<file path="src/rtl/carrier_pkg.sv">
// carrier_pkg: state encoding and carrier constants shared with the triangle carrier generator.
package carrier_pkg;
   localparam int CARRIER_W = 16;
   localparam logic [CARRIER_W-1:0] DEF_PERIOD = 16'd22222;
   localparam logic [CARRIER_W-1:0] MIN_PERIOD = 16'd100;
   typedef enum logic [2:0] {IDLE, ARMED, APPLY, SYNC, GAP_WAIT} state_e;
endpackage

</file>
<file path="src/rtl/carrier_valley_det.sv">
// carrier_valley_det: single-cycle pulse on the first cycle of each run of carrier_angle == 0.
module carrier_valley_det
   import carrier_pkg::*;
(
   input  logic                 clk_20M,
   input  logic                 reset,
   input  logic [CARRIER_W-1:0] angle_i,
   output logic                 valley_o
);
   logic zero, zero_q;
   assign zero = angle_i == '0;
   always_ff @(posedge clk_20M or posedge reset)
      if (reset) zero_q <= 1'b0;
      else zero_q <= zero;
   assign valley_o = zero & ~zero_q;
endmodule

</file>
<file path="src/rtl/carrier_sync_ctrl.sv">
// carrier_sync_ctrl: stages carrier period/phase writes, applies them at a valley and pulses syn.
// Optional CSC_VALLEY_TIMEOUT_EN: ARMED gives up waiting after 2*frequency+16 cycles.
module carrier_sync_ctrl
   import carrier_pkg::*;
#(
   parameter int unsigned SYN_WIDTH  = 2,
   parameter int unsigned GAP        = 4,
   parameter logic [15:0] RESYNC_CNT = 16'd0
) (
   input  logic        clk_20M,
   input  logic        reset,
   input  logic        cfg_valid,
   output logic        cfg_ready,
   input  logic [15:0] cfg_period,
   input  logic [15:0] cfg_phase,
   output logic        cfg_err,
   input  logic        force_sync,
   input  logic [15:0] carrier_angle,
   output logic [15:0] frequency,
   output logic [15:0] angle_initial,
   output logic        syn,
   output logic        busy,
   output logic        applied,
   output logic        timeout
);
   localparam logic [3:0] SYN_LAST = 4'(SYN_WIDTH - 1);
   localparam logic [3:0] GAP_LAST = 4'(GAP - 1);
   state_e      state_q, state_d;
   logic [15:0] freq_q, freq_d, ang_q, ang_d, shp_q, shp_d, shph_q, shph_d, vcnt_q, vcnt_d;
   logic [3:0]  cnt_q, cnt_d;
   logic        pcfg_q, pcfg_d, psync_q, psync_d, entry_q, entry_d;
   logic        err_q, err_d, app_q, app_d;
   logic        valley, valley_ok, xfer, legal, tmo_hit;

   carrier_valley_det u_valley (
      .clk_20M (clk_20M),
      .reset   (reset),
      .angle_i (carrier_angle),
      .valley_o(valley)
   );

   assign xfer      = cfg_valid && state_q == IDLE;
   assign legal     = cfg_period >= MIN_PERIOD && cfg_phase <= cfg_period;
   // a valley seen in the very cycle ARMED is entered belongs to the old config window
   assign valley_ok = valley & ~entry_q;

   always_comb begin
      state_d = state_q;
      freq_d  = freq_q;
      ang_d   = ang_q;
      shp_d   = shp_q;
      shph_d  = shph_q;
      pcfg_d  = pcfg_q;
      psync_d = psync_q;
      vcnt_d  = state_q == IDLE ? vcnt_q : '0;
      cnt_d   = '0;
      err_d   = 1'b0;
      app_d   = 1'b0;
      case (state_q)
         IDLE: begin
            err_d = xfer & ~legal;
            if (xfer && legal) begin
               shp_d  = cfg_period;
               shph_d = cfg_phase;
               pcfg_d = 1'b1;
            end
            if ((xfer && legal) || force_sync) begin
               psync_d = psync_q | force_sync;
               state_d = ARMED;
            end else if (valley && RESYNC_CNT != '0) begin
               vcnt_d  = vcnt_q + 16'd1 == RESYNC_CNT ? '0 : (&vcnt_q ? vcnt_q : vcnt_q + 16'd1);
               psync_d = psync_q | (vcnt_q + 16'd1 == RESYNC_CNT);
               state_d = vcnt_q + 16'd1 == RESYNC_CNT ? APPLY : IDLE;
            end
         end
         ARMED: begin
            psync_d = psync_q | force_sync;
            if (valley_ok || tmo_hit) begin
               state_d = APPLY;
               freq_d  = pcfg_q ? shp_q : freq_q;
               ang_d   = pcfg_q ? shph_q : ang_q;
               app_d   = pcfg_q;
            end
         end
         APPLY: begin
            pcfg_d  = 1'b0;
            psync_d = 1'b0;
            state_d = SYNC;
         end
         SYNC: begin
            cnt_d   = cnt_q == SYN_LAST ? '0 : cnt_q + 4'd1;
            state_d = cnt_q == SYN_LAST ? GAP_WAIT : SYNC;
         end
         GAP_WAIT: begin
            cnt_d   = cnt_q == GAP_LAST ? '0 : cnt_q + 4'd1;
            state_d = cnt_q == GAP_LAST ? IDLE : GAP_WAIT;
         end
         default: state_d = IDLE;
      endcase
      entry_d = state_d == ARMED && state_q != ARMED;
   end

   always_ff @(posedge clk_20M or posedge reset)
      if (reset) begin
         state_q <= IDLE;
         freq_q  <= DEF_PERIOD;
         ang_q   <= '0;
         shp_q   <= '0;
         shph_q  <= '0;
         vcnt_q  <= '0;
         cnt_q   <= '0;
         pcfg_q  <= 1'b0;
         psync_q <= 1'b0;
         entry_q <= 1'b0;
         err_q   <= 1'b0;
         app_q   <= 1'b0;
      end else begin
         state_q <= state_d;
         freq_q  <= freq_d;
         ang_q   <= ang_d;
         shp_q   <= shp_d;
         shph_q  <= shph_d;
         vcnt_q  <= vcnt_d;
         cnt_q   <= cnt_d;
         pcfg_q  <= pcfg_d;
         psync_q <= psync_d;
         entry_q <= entry_d;
         err_q   <= err_d;
         app_q   <= app_d;
      end

`ifdef CSC_VALLEY_TIMEOUT_EN
   logic [16:0] tcnt_q;
   logic [17:0] tlim;
   logic        tmo_q;
   assign tlim    = {1'b0, freq_q, 1'b0} + 18'd16;
   assign tmo_hit = state_q == ARMED && {1'b0, tcnt_q} + 18'd1 == tlim;
   always_ff @(posedge clk_20M or posedge reset)
      if (reset) begin
         tcnt_q <= '0;
         tmo_q  <= 1'b0;
      end else begin
         tcnt_q <= state_q == ARMED ? (&tcnt_q ? tcnt_q : tcnt_q + 17'd1) : '0;
         tmo_q  <= tmo_hit & ~valley_ok;
      end
   assign timeout = tmo_q;
`else
   assign tmo_hit = 1'b0;
   assign timeout = 1'b0;
`endif

   assign cfg_ready     = state_q == IDLE;
   assign busy          = state_q != IDLE;
   assign syn           = state_q == SYNC;
   assign cfg_err       = err_q;
   assign applied       = app_q;
   assign frequency     = freq_q;
   assign angle_initial = ang_q;
endmodule

</file>
<file path="config.mk">
export PLATFORM = asap7
export DESIGN_NAME = carrier_sync_ctrl
export DESIGN_NICKNAME = d
export VERILOG_FILES = /design/src/rtl/carrier_pkg.sv /design/src/rtl/carrier_valley_det.sv /design/src/rtl/carrier_sync_ctrl.sv
export SDC_FILE = /design/constraint.sdc
export NUM_CORES = 1
export LEC_CHECK = 0
export ABC_AREA = 1
export BUFFER_PORTS_ARGS = -buffer_cell BUFx2_ASAP7_75t_R
export CAP_MARGIN = 15
export CORE_UTILIZATION = 53
export CORNER = TC
export DETAILED_ROUTE_END_ITERATION = 8
export PLACE_DENSITY = 0.79
export SLEW_MARGIN = 25
export SYNTH_ARGS = -nofsm -noshare
export SYNTH_HDL_FRONTEND = slang
export SYNTH_SLANG_ARGS = --single-unit
</file>
<file path="constraint.sdc">
# times in ps, capacitances in fF
create_clock -name clk_20M -period 360 [get_ports clk_20M]
set_input_delay 72 -clock clk_20M [delete_from_list [all_inputs] [get_ports clk_20M]]
set_output_delay 72 -clock clk_20M [all_outputs]
set_load 2 [all_outputs]
</file>
==> metrics.cfg, run 1 <==
[status]
status = finished, final reports clean

[pwr]
p_leak_nw = 67.48
p_int_uw = 431.5
power_uw = 727.0
comb_power_share = 0.407
vdd_drop_max_mv = 2.574
p_switching_uw = 295.4
switching_share = 0.4064
p_seq_frac = 0.354
clkPwrFrac = 0.238
powerDensity_nw_per_um2 = 7405

[sta]
setup-violations-final = 0
relSlewSlack = 0.4948
tightest_slew_ps = 161.7
slew_violations = 0
fmax_mhz = 3390
fin_crit_ps = 295.0
finalSetupTns_ps = 0
fin_skew_ps = 3.829
finalHoldViolCount = 0
grt_setup_unrepaired = false
period_share = 0.8194
whs_ps = 31.37

[logic_synthesis]
synth_top_area_frac = 0.3418
yosysTopAreaCell = DFFASRHQNx1
ys.flop_type = DFFASRHQNx1
netlist_area_sq_um = 84.30
yosysWarnings = 1
yosys-top-cells-area = DFFASRHQNx1 34%, OAI21x1 11%, NAND3x2 10%
synth.distinct_cells = 35
syn_avg_cell_area_sq_um = 0.1446
seq_area_frac_synth = 0.3418
netlist_instances = 583
ys_ff_latch = 76
yosysMostFrequentCell = INVx1
synth_common_cells = 115 x INVx1, 81 x OAI21x1, 76 x DFFASRHQNx1
async_flop_share = 1.000

[critical_path]
cpMaxStageDelayCell = DFFASRHQNx1
end_kind = output pin
crit_chain = INVx1 -> AND3x1 -> BUFx2
path_class = reg2out
cp_data_arrival_time_ps = 223
rr_worst_depth = 5
required_ps = 288
rrSetupSlack_ps = 72
cp_top_family = flip-flops
crit_path_start_kind = flip-flop
rr_endpoint = pcfg_q
r2r-start = state_q[2]
path_buf_inv = 2
cp_max_fo = 4
crit_path_start = state_q[1]
critPathMaxStageDelay_ps = 72

[cts]
postCtsHoldBufs = 0
cts_max_level = 3
clk_pin_slew_ps = 25
cts-resized-gates = 0
cts_setup_buffers = 0
max-clock-path-buffers = 2
cts_tree = done
cts-root-buf = BUFx4
worst_skew_pair.late_latency_ps = 63
cts_buffers = 9
cts_num_sinks = 76

[routing]
firstDrtPassIters = 3
detail_route.wl_per_cell_um = 1.653
via_per_inst = 6.151
drtIter0Drc = 50
drc = 0
ant_nets = 0
wl_mm = 1.412
num_vias = 5253

[floorplan]
rows = 46
pin_count = 90
core_area_sq_um = 156.3
die_y_um = 14.61
die_area_sq_um = 213.5
die_width_um = 14.61
initial_core_util = 0.5395

[placed_design]
placed_area_sq_um = 96.33
dp_hpwl_mm = 1.182
port_buffers = 88
dp.cells = 838
gp_congestion = 0.5335

[worst_hold_path]
whs_path_depth = 3
min_from = force_sync
whs_endpoint = entry_q
worstHoldPathType = in2reg

[grt]
grt_max_degree = 35
grt_pass1_vias = 5033
grt_pass1_wl_mm = 2.407
track_usage = 0.08684
grt-ovfl-total = 0

[final_layout]
layout-drive-gt1-share = 0.3084
num-nets-final = 809
postLayoutCellArea_sq_um = 98.18
n_antenna_cell = 0
final_cells = 854
areaGrowthSynthToFinish_pct = 16.46

[flow_run]
drv_cap = 0

[logic make-up (layout without fill, tap and decap cells)]
family / Yosys count / count (layout) / synth area share
buffers and inverters: 156 / 260 / 0.1105
and+or+nand+nor: 227 / 227 / 0.3698
AOI/OAI and AO/OA: 106 / 106 / 0.1456
other: 2 / 77 / 0.001038
xor gates and xnor gates: 16 / 16 / 0.03130
DFF: 76 / 76 / 0.3418
[worst max-delay path by stage]
stage | end | slack (ps) | depth (start not counted)
finish | syn | 65 | 3
global placement | shph_q[0] | 15 | 12
floorplan | shp_q[0] | 55 | 11
global route | syn | 56 | 3
CTS | syn | 65 | 3
detailed placement | shph_q[1] | 10 | 13
[per-stage QoR]
step | utilization | worst slack [ps]
2_1_floorplan | - | 54.60
3_3_place_gp | 0.6164 | 15.25
3_5_place_dp | 0.6164 | 10.26
4_1_cts | 0.6283 | 64.76
5_1_grt | 0.6283 | 56.21
6_report | 0.6283 | 65.03
[layout by cell type (no fill, tap or decap), types with 3 or more instances in the layout]
master / synthesis / routed
AND2x2: 3 / 3
AND3x1: 8 / 8
AO21x1: 3 / 3
AOI21x1: 18 / 18
BUFx2: 8 / 88
BUFx3: 12 / 24
BUFx4: 2 / 9
BUFx6f: 8 / 9
DFFASRHQNx1: 76 / 76
INVx1: 115 / 113
INVx2: 6 / 8
INVx3: 2 / 3
NAND2x1: 62 / 62
NAND2x2: 36 / 36
NAND3x1: 37 / 37
NAND3x2: 30 / 30
NOR2x1: 36 / 36
OAI21x1: 81 / 81
OR3x1: 3 / 3
OR4x1: 4 / 4
TIEHIx1: 1 / 76
XNOR2x1: 4 / 4
XNOR2x2: 7 / 7
XOR2x2: 4 / 4
[per-layer routing]
layer	wire, um	vias up	part of all wire	track usage
M5	36	0	0.025	0.02085
M7	0	-	0	0
M6	0	0	0	0
M4	140	45	0.099	0.02468
M3	725	290	0.51	0.1758
M1	-	2027	-	-
M2	510	2891	0.36	0.2018
[worst reg2reg max path: stages, from the launching register on]
cell	delay, ps
DFFASRHQNx1	73
AND3x1	38
AND2x2	30
BUFx6f	61
NAND2x1	45
AOI21x1	21
[power by group through the flow]
stage / sequential (mW) / combinational, mW / clock, mW
final: 0.258 / 0.296 / 0.173
after global routing: 0.259 / 0.312 / 0.182
after CTS: 0.258 / 0.298 / 0.174
after detailed placement: 0.264 / 0.298 / 0
after global placement: 0.263 / 0.292 / 0
after floorplan: 0.262 / 0.257 / 0
[registers in the layout, indices dropped and copies added, names as in the netlist]
signal           cells
shph_q              16
entry_q              1
u_valley.zero_q      1
state_q              3
angle_initial       16
frequency           16
shp_q               16
applied              1
cfg_err              1
pcfg_q               1
cnt_q                4
[final cells by class]
type	instances	area, sq um
Sequential cell	76	28.81
Timing Repair Buffer	121	9.827
Multi-Input combinational cell	349	46.09
Clock buffer	12	1.502
Clock inverter	4	0.3499
Tap cell	92	2.683
Inverter	123	5.555
Tie cell	77	3.368
Fill cell	780	58.09
No activity file was read; power rests on OpenSTA's default activity.
==> run 2, diff against run 1 <==
==> constraint.sdc (replaced) <==
# times in ps, capacitances in fF
create_clock -name clk_20M -period 260 [get_ports clk_20M]
set_input_delay 52 -clock clk_20M [delete_from_list [all_inputs] [get_ports clk_20M]]
set_output_delay 52 -clock clk_20M [all_outputs]
set_load 2 [all_outputs]
==> run 2 against run 1 <==
Net effect:
- the run now ends with negative setup slack unresolved
- first-iteration DRC count grew 130%
- clock power grew 39%
- final area grew 7.3%
- global-route usage grew 0.14 points
- core utilization grew 4.6 points
- non-clock buffer count grew 62
- via count grew 3.4%
- critical endpoint is now frequency[8]
==> metrics.cfg, run 2 (same netlist as run 1, synthesis figures left out) <==
[sta]
tightest_slew_ps = 92.82
whs_ps = 4.716
fin_crit_ps = 260.8
layout_setup_ws_ps = -0.8323
period_share = 1.003
slew_violations = 0
fmax_mhz = 3834
fin_skew_ps = 4.320
setup-violations-final = 1
relSlewSlack = 0.7099
finalHoldViolCount = 0
grt_setup_unrepaired = true

[routing]
wl_mm = 1.442
firstDrtPassIters = 4
num_vias = 5431
via_per_inst = 5.929
drc = 0
ant_nets = 0
drtIter0Drc = 116
detail_route.wl_per_cell_um = 1.574

[grt]
grt_max_degree = 35
track_usage = 0.08827
grtUsagem4 = 0.01982
top_usage_layer = M2
grt_pass1_vias = 5324
grt-ovfl-total = 0
grt_pass1_wl_mm = 2.465
grt.m2_usage = 0.1991
m3_usage = 0.1832

[placed_design]
port_buffers = 88
placed_area_sq_um = 102.8
gp_congestion = 0.5690
dp_hpwl_mm = 1.228

[final_layout]
num-nets-final = 871
seqCellArea_sq_um = 28.81
postLayoutCellArea_sq_um = 105.4
layout-drive-gt1-share = 0.3677
layout_common_cells = 112 x INVx1, 87 x BUFx2, 81 x OAI21x1
fillCellCount = 718
multiInputGateArea_sq_um = 46.45
areaGrowthSynthToFinish_pct = 25.01
n_antenna_cell = 0
final_common_cell = INVx1

[critical_path]
cp_max_fo = 20
required_ps = 306
cp_data_arrival_time_ps = 307
crit_path_start_kind = flip-flop
cpMaxStageDelayCell = DFFASRHQNx1
crit_chain = BUFx3 -> AND3x1 -> AND4x1 -> BUFx10 -> NAND3x1 -> NAND2x1
critPathMaxStageDelay_ps = 73
path_class = reg2reg
end_kind = flip-flop

[pwr]
p_leak_nw = 79.35
powerDensity_nw_per_um2 = 9859
vdd_drop_max_mv = 3.488

[floorplan]
rows = 46
core_area_sq_um = 156.3
die_area_sq_um = 213.5
pin_count = 90
die_width_um = 14.61
initial_core_util = 0.5395
die_y_um = 14.61

[flow_run]
drv_cap = 0

[cts]
cts_max_level = 3
worst_skew_pair.late_latency_ps = 64
postCtsHoldBufs = 0
cts_tree = done
cts_num_sinks = 76
cts_buffers = 9
max-clock-path-buffers = 2
cts-root-buf = BUFx4
clk_pin_slew_ps = 26

[status]
status = finished with violations
violations = negative setup slack

[worst_hold_path]
worstHoldPathType = in2async

run 2: cell types whose count changed in the layout (fill, tap and decap cells not counted), sizes merged:
cell  delta
BUF     +62
run 2: per-stage QoR:
stage                 util  power (mW)  TNS (ps)  std cells  worst slack, ps
global route        0.6744       1.076    -156.8        916           -8.093
finish              0.6744       1.039   -0.8323        916          -0.8323
detailed placement  0.6578      0.8078     -2175        895           -52.89
floorplan                -      0.7194    -673.8        658           -22.68
global placement    0.6578      0.7985     -1931        895           -46.77
CTS                 0.6735       1.043         0        916           0.1294
run 2: path summary, 6_finish.rpt:
check | startpoint | endpoint | slack (ps) | depth (start not counted)
min | reset | angle_initial[15] | 5 | 2
max | state_q[2] | frequency[8] | -0.8 | 6
max reg2reg | state_q[2] | frequency[8] | -0.8 | 6
max in group asynchronous | reset | shph_q[1] | 160 | 3
min reg2reg | frequency[13] | frequency[13] | 66 | 3
min in group clk_20M | force_sync | entry_q | 10 | 3
run 2: routing by layer:
| layer | part of all wire | vias to the layer above | routed length, um |
|---|---|---|---|
| M1 | - | 2154 | - |
| M2 | 0.37 | 2990 | 539 |
| M3 | 0.52 | 241 | 746 |
| M4 | 0.075 | 46 | 108 |
| M5 | 0.033 | 0 | 48 |
| M6 | 0 | 0 | 0 |
| M7 | 0 | - | 0 |
run 2: timing repair:
action                     4_1_cts  5_1_grt
setup endpoints to repair        2       67
setup buffers                    5        0
resized for setup                5        4
pin swaps                        1        0
run 2: cell type report:
type,count,share of cell area
Clock buffer,12,0.01425
Sequential cell,76,0.2734
Multi-Input combinational cell,349,0.4408
Timing Repair Buffer,183,0.1579
Tie cell,77,0.03196
Clock inverter,4,0.003320
Inverter,123,0.05299
Tap cell,92,0.02546
run 2: worst max-delay path, delay by kind of cell, from the launching register on:
family	cells	cell delay [ps]
and+or+nand+nor	4	99
buffers and inverters	2	60
DFF	1	73
run 2: where the power goes:
part / switching, mW / internal [mW] / leakage (nW)
Clock: 0.126 / 0.115 / 2.34
Sequential: 0.0191 / 0.338 / 11.6
Combinational: 0.269 / 0.172 / 65.4
==> run 3, diff against run 2 <==
--- a/config.mk
+++ b/config.mk
@@ -8,10 +8,11 @@
 export ABC_AREA = 1
 export BUFFER_PORTS_ARGS = -buffer_cell BUFx2_ASAP7_75t_R
 export CAP_MARGIN = 15
-export CORE_UTILIZATION = 53
+export CORE_UTILIZATION = 59
 export CORNER = TC
+export CTS_CLUSTER_DIAMETER = 10
 export DETAILED_ROUTE_END_ITERATION = 8
-export PLACE_DENSITY = 0.79
+export PLACE_DENSITY = 0.83
 export SLEW_MARGIN = 25
 export SYNTH_ARGS = -nofsm -noshare
 export SYNTH_HDL_FRONTEND = slang
==> constraint.sdc (replaced) <==
# times in ps, capacitances in fF
create_clock -name clk_20M -period 275 [get_ports clk_20M]
set_input_delay 55 -clock clk_20M [delete_from_list [all_inputs] [get_ports clk_20M]]
set_output_delay 55 -clock clk_20M [all_outputs]
set_load 2 [all_outputs]
==> run 3 against run 2 <==
Net effect:
- the run now ends clean
- via count rose by 0.33%
- clock power fell by 15%
- register-to-register slack better by 5 ps
- sequential share of layout area is 0.27 points higher
- power decreased by 7.6%
- sequential cell count is the same
- core utilization rose by 8.2 points
- clock skew fell by 0.62 ps
- die area down 8.8%
- critical path type unchanged
- critical path depth unchanged
==> metrics.cfg, run 3 (same netlist as run 1, synthesis figures left out) <==
[status]
status = finished, final reports clean

[cts]
postCtsHoldBufs = 0
cts_tree = done
cts_num_sinks = 76
clk_pin_slew_ps = 23
cts_max_level = 3
cts_buffers = 9
cts-root-buf = BUFx4
max-clock-path-buffers = 2
worst_skew_pair.late_latency_ps = 63

[pwr]
p_leak_nw = 77.81
p_seq_frac = 0.352
powerDensity_nw_per_um2 = 9205
p_int_uw = 573.6
comb_power_share = 0.434
power_uw = 960.5
switching_share = 0.4027
vdd_drop_max_mv = 3.902
p_switching_uw = 386.8
clkPwrFrac = 0.214

[sta]
finalSetupTns_ps = 0
tightest_slew_ps = 144.2
fin_skew_ps = 3.700
slew_violations = 0
relSlewSlack = 0.5494
fmax_mhz = 3697
whs_ps = 2.608
setup-violations-final = 0
period_share = 0.9836
finalHoldViolCount = 0
fin_crit_ps = 270.5
layout_setup_ws_ps = 4.508

[final_layout]
postLayoutCoreUtil = 0.7566
final_common_cell = INVx1
layout_common_cells = 112 x INVx1, 88 x BUFx2, 81 x OAI21x1
areaGrowthSynthToFinish_pct = 23.78
layout-drive-gt1-share = 0.3629
n_antenna_cell = 0
num-nets-final = 873

[floorplan]
rows = 43
die_width_um = 13.95
pin_count = 90
die_area_sq_um = 194.7
initial_core_util = 0.6112
die_y_um = 13.95
core_area_sq_um = 137.9

[routing]
drtIter0Drc = 104
detail_route.wl_per_cell_um = 1.621
ant_nets = 0
via_per_inst = 5.988
drc = 0
num_vias = 5449
wl_mm = 1.475
firstDrtPassIters = 3

[critical_path]
end_kind = flip-flop
crit_chain = BUFx3 -> AND3x1 -> AND4x1 -> BUFx10 -> NAND3x1 -> NAND2x1
rr_endpoint = frequency[12]
cpMaxStageDelayCell = DFFASRHQNx1
r2r-start = state_q[2]
cp_data_arrival_time_ps = 316
required_ps = 320
path_class = reg2reg
critPathMaxStageDelay_ps = 71
rrSetupSlack_ps = 5
cp_max_fo = 23
rr_worst_depth = 6
crit_path_start_kind = flip-flop

[grt]
grt_max_degree = 35
grt_pass1_vias = 5364
grt_pass1_wl_mm = 2.510
track_usage = 0.09886
grt-ovfl-total = 0

[placed_design]
gp_congestion = 0.5661
port_buffers = 88
dp_hpwl_mm = 1.282
dp_worst_setup_slack_ps = -39.85

[worst_hold_path]
worstHoldPathType = in2async

[flow_run]
drv_cap = 0

[run 3: cell count changes in the layout (fill, tap and decap cells not counted), sizes merged]
cell  delta
INV      -1
BUF      +1
[run 3: worst max-delay path, delay by kind of cell (launching register included)]
family                 cells  cell delay, ps
buffers and inverters      2              61
DFF                        1              71
and+or+nand+nor            4             109
[run 3: power groups by stage]
| stage | logic, mW | clock network [mW] | registers (mW) |
|---|---|---|---|
| after floorplan | 0.336 | 0 | 0.343 |
| after global placement | 0.407 | 0 | 0.344 |
| after detailed placement | 0.418 | 0 | 0.346 |
| after CTS | 0.419 | 0.206 | 0.338 |
| after global routing | 0.438 | 0.215 | 0.341 |
| final | 0.417 | 0.205 | 0.338 |
[run 3: per-layer routing]
| metal | track usage | wire length [um] | part of all wire | vias up |
|---|---|---|---|---|
| M4 | 0.02348 | 132 | 0.089 | 41 |
| M1 | - | - | - | 2154 |
| M2 | 0.2192 | 512 | 0.35 | 2973 |
| M7 | 0 | 0 | 0 | - |
| M3 | 0.2111 | 787 | 0.53 | 281 |
| M6 | 0 | 0 | 0 | 0 |
| M5 | 0.02705 | 43 | 0.029 | 0 |
[run 3: metrics by stage]
step	instance area, sq um	std cells
final	104.3	910
after global placement	102.5	893
after CTS	104.2	909
after global routing	104.3	910
after floorplan	87.71	658
after detailed placement	102.5	893
[run 3: layout make-up]
cell class,count,area (sq um)
Clock buffer,11,1.327
Clock inverter,3,0.2479
Fill cell,654,33.58
Inverter,123,5.570
Multi-Input combinational cell,349,46.10
Sequential cell,76,28.81
Tap cell,86,2.508
Tie cell,77,3.368
Timing Repair Buffer,185,16.42
[run 3: worst max path at each step]
stage	from	end	slack [ps]	cells past startpoint
4_1_cts	state_q[2]	busy	0.3	3
2_1_floorplan	cfg_period[13]	shp_q[11]	-11	10
5_1_grt	state_q[1]	syn	-0.6	3
6_report	state_q[2]	frequency[12]	5	6
3_3_place_gp	cfg_period[11]	shph_q[0]	-32	13
3_5_place_dp	cfg_period[11]	shp_q[3]	-40	13
[run 3: what timing repair did]
action	in CTS	in global routing
endpoints found under the setup margin	1	2
pin swaps	0	1
resized for setup	0	2
setup buffers	2	1
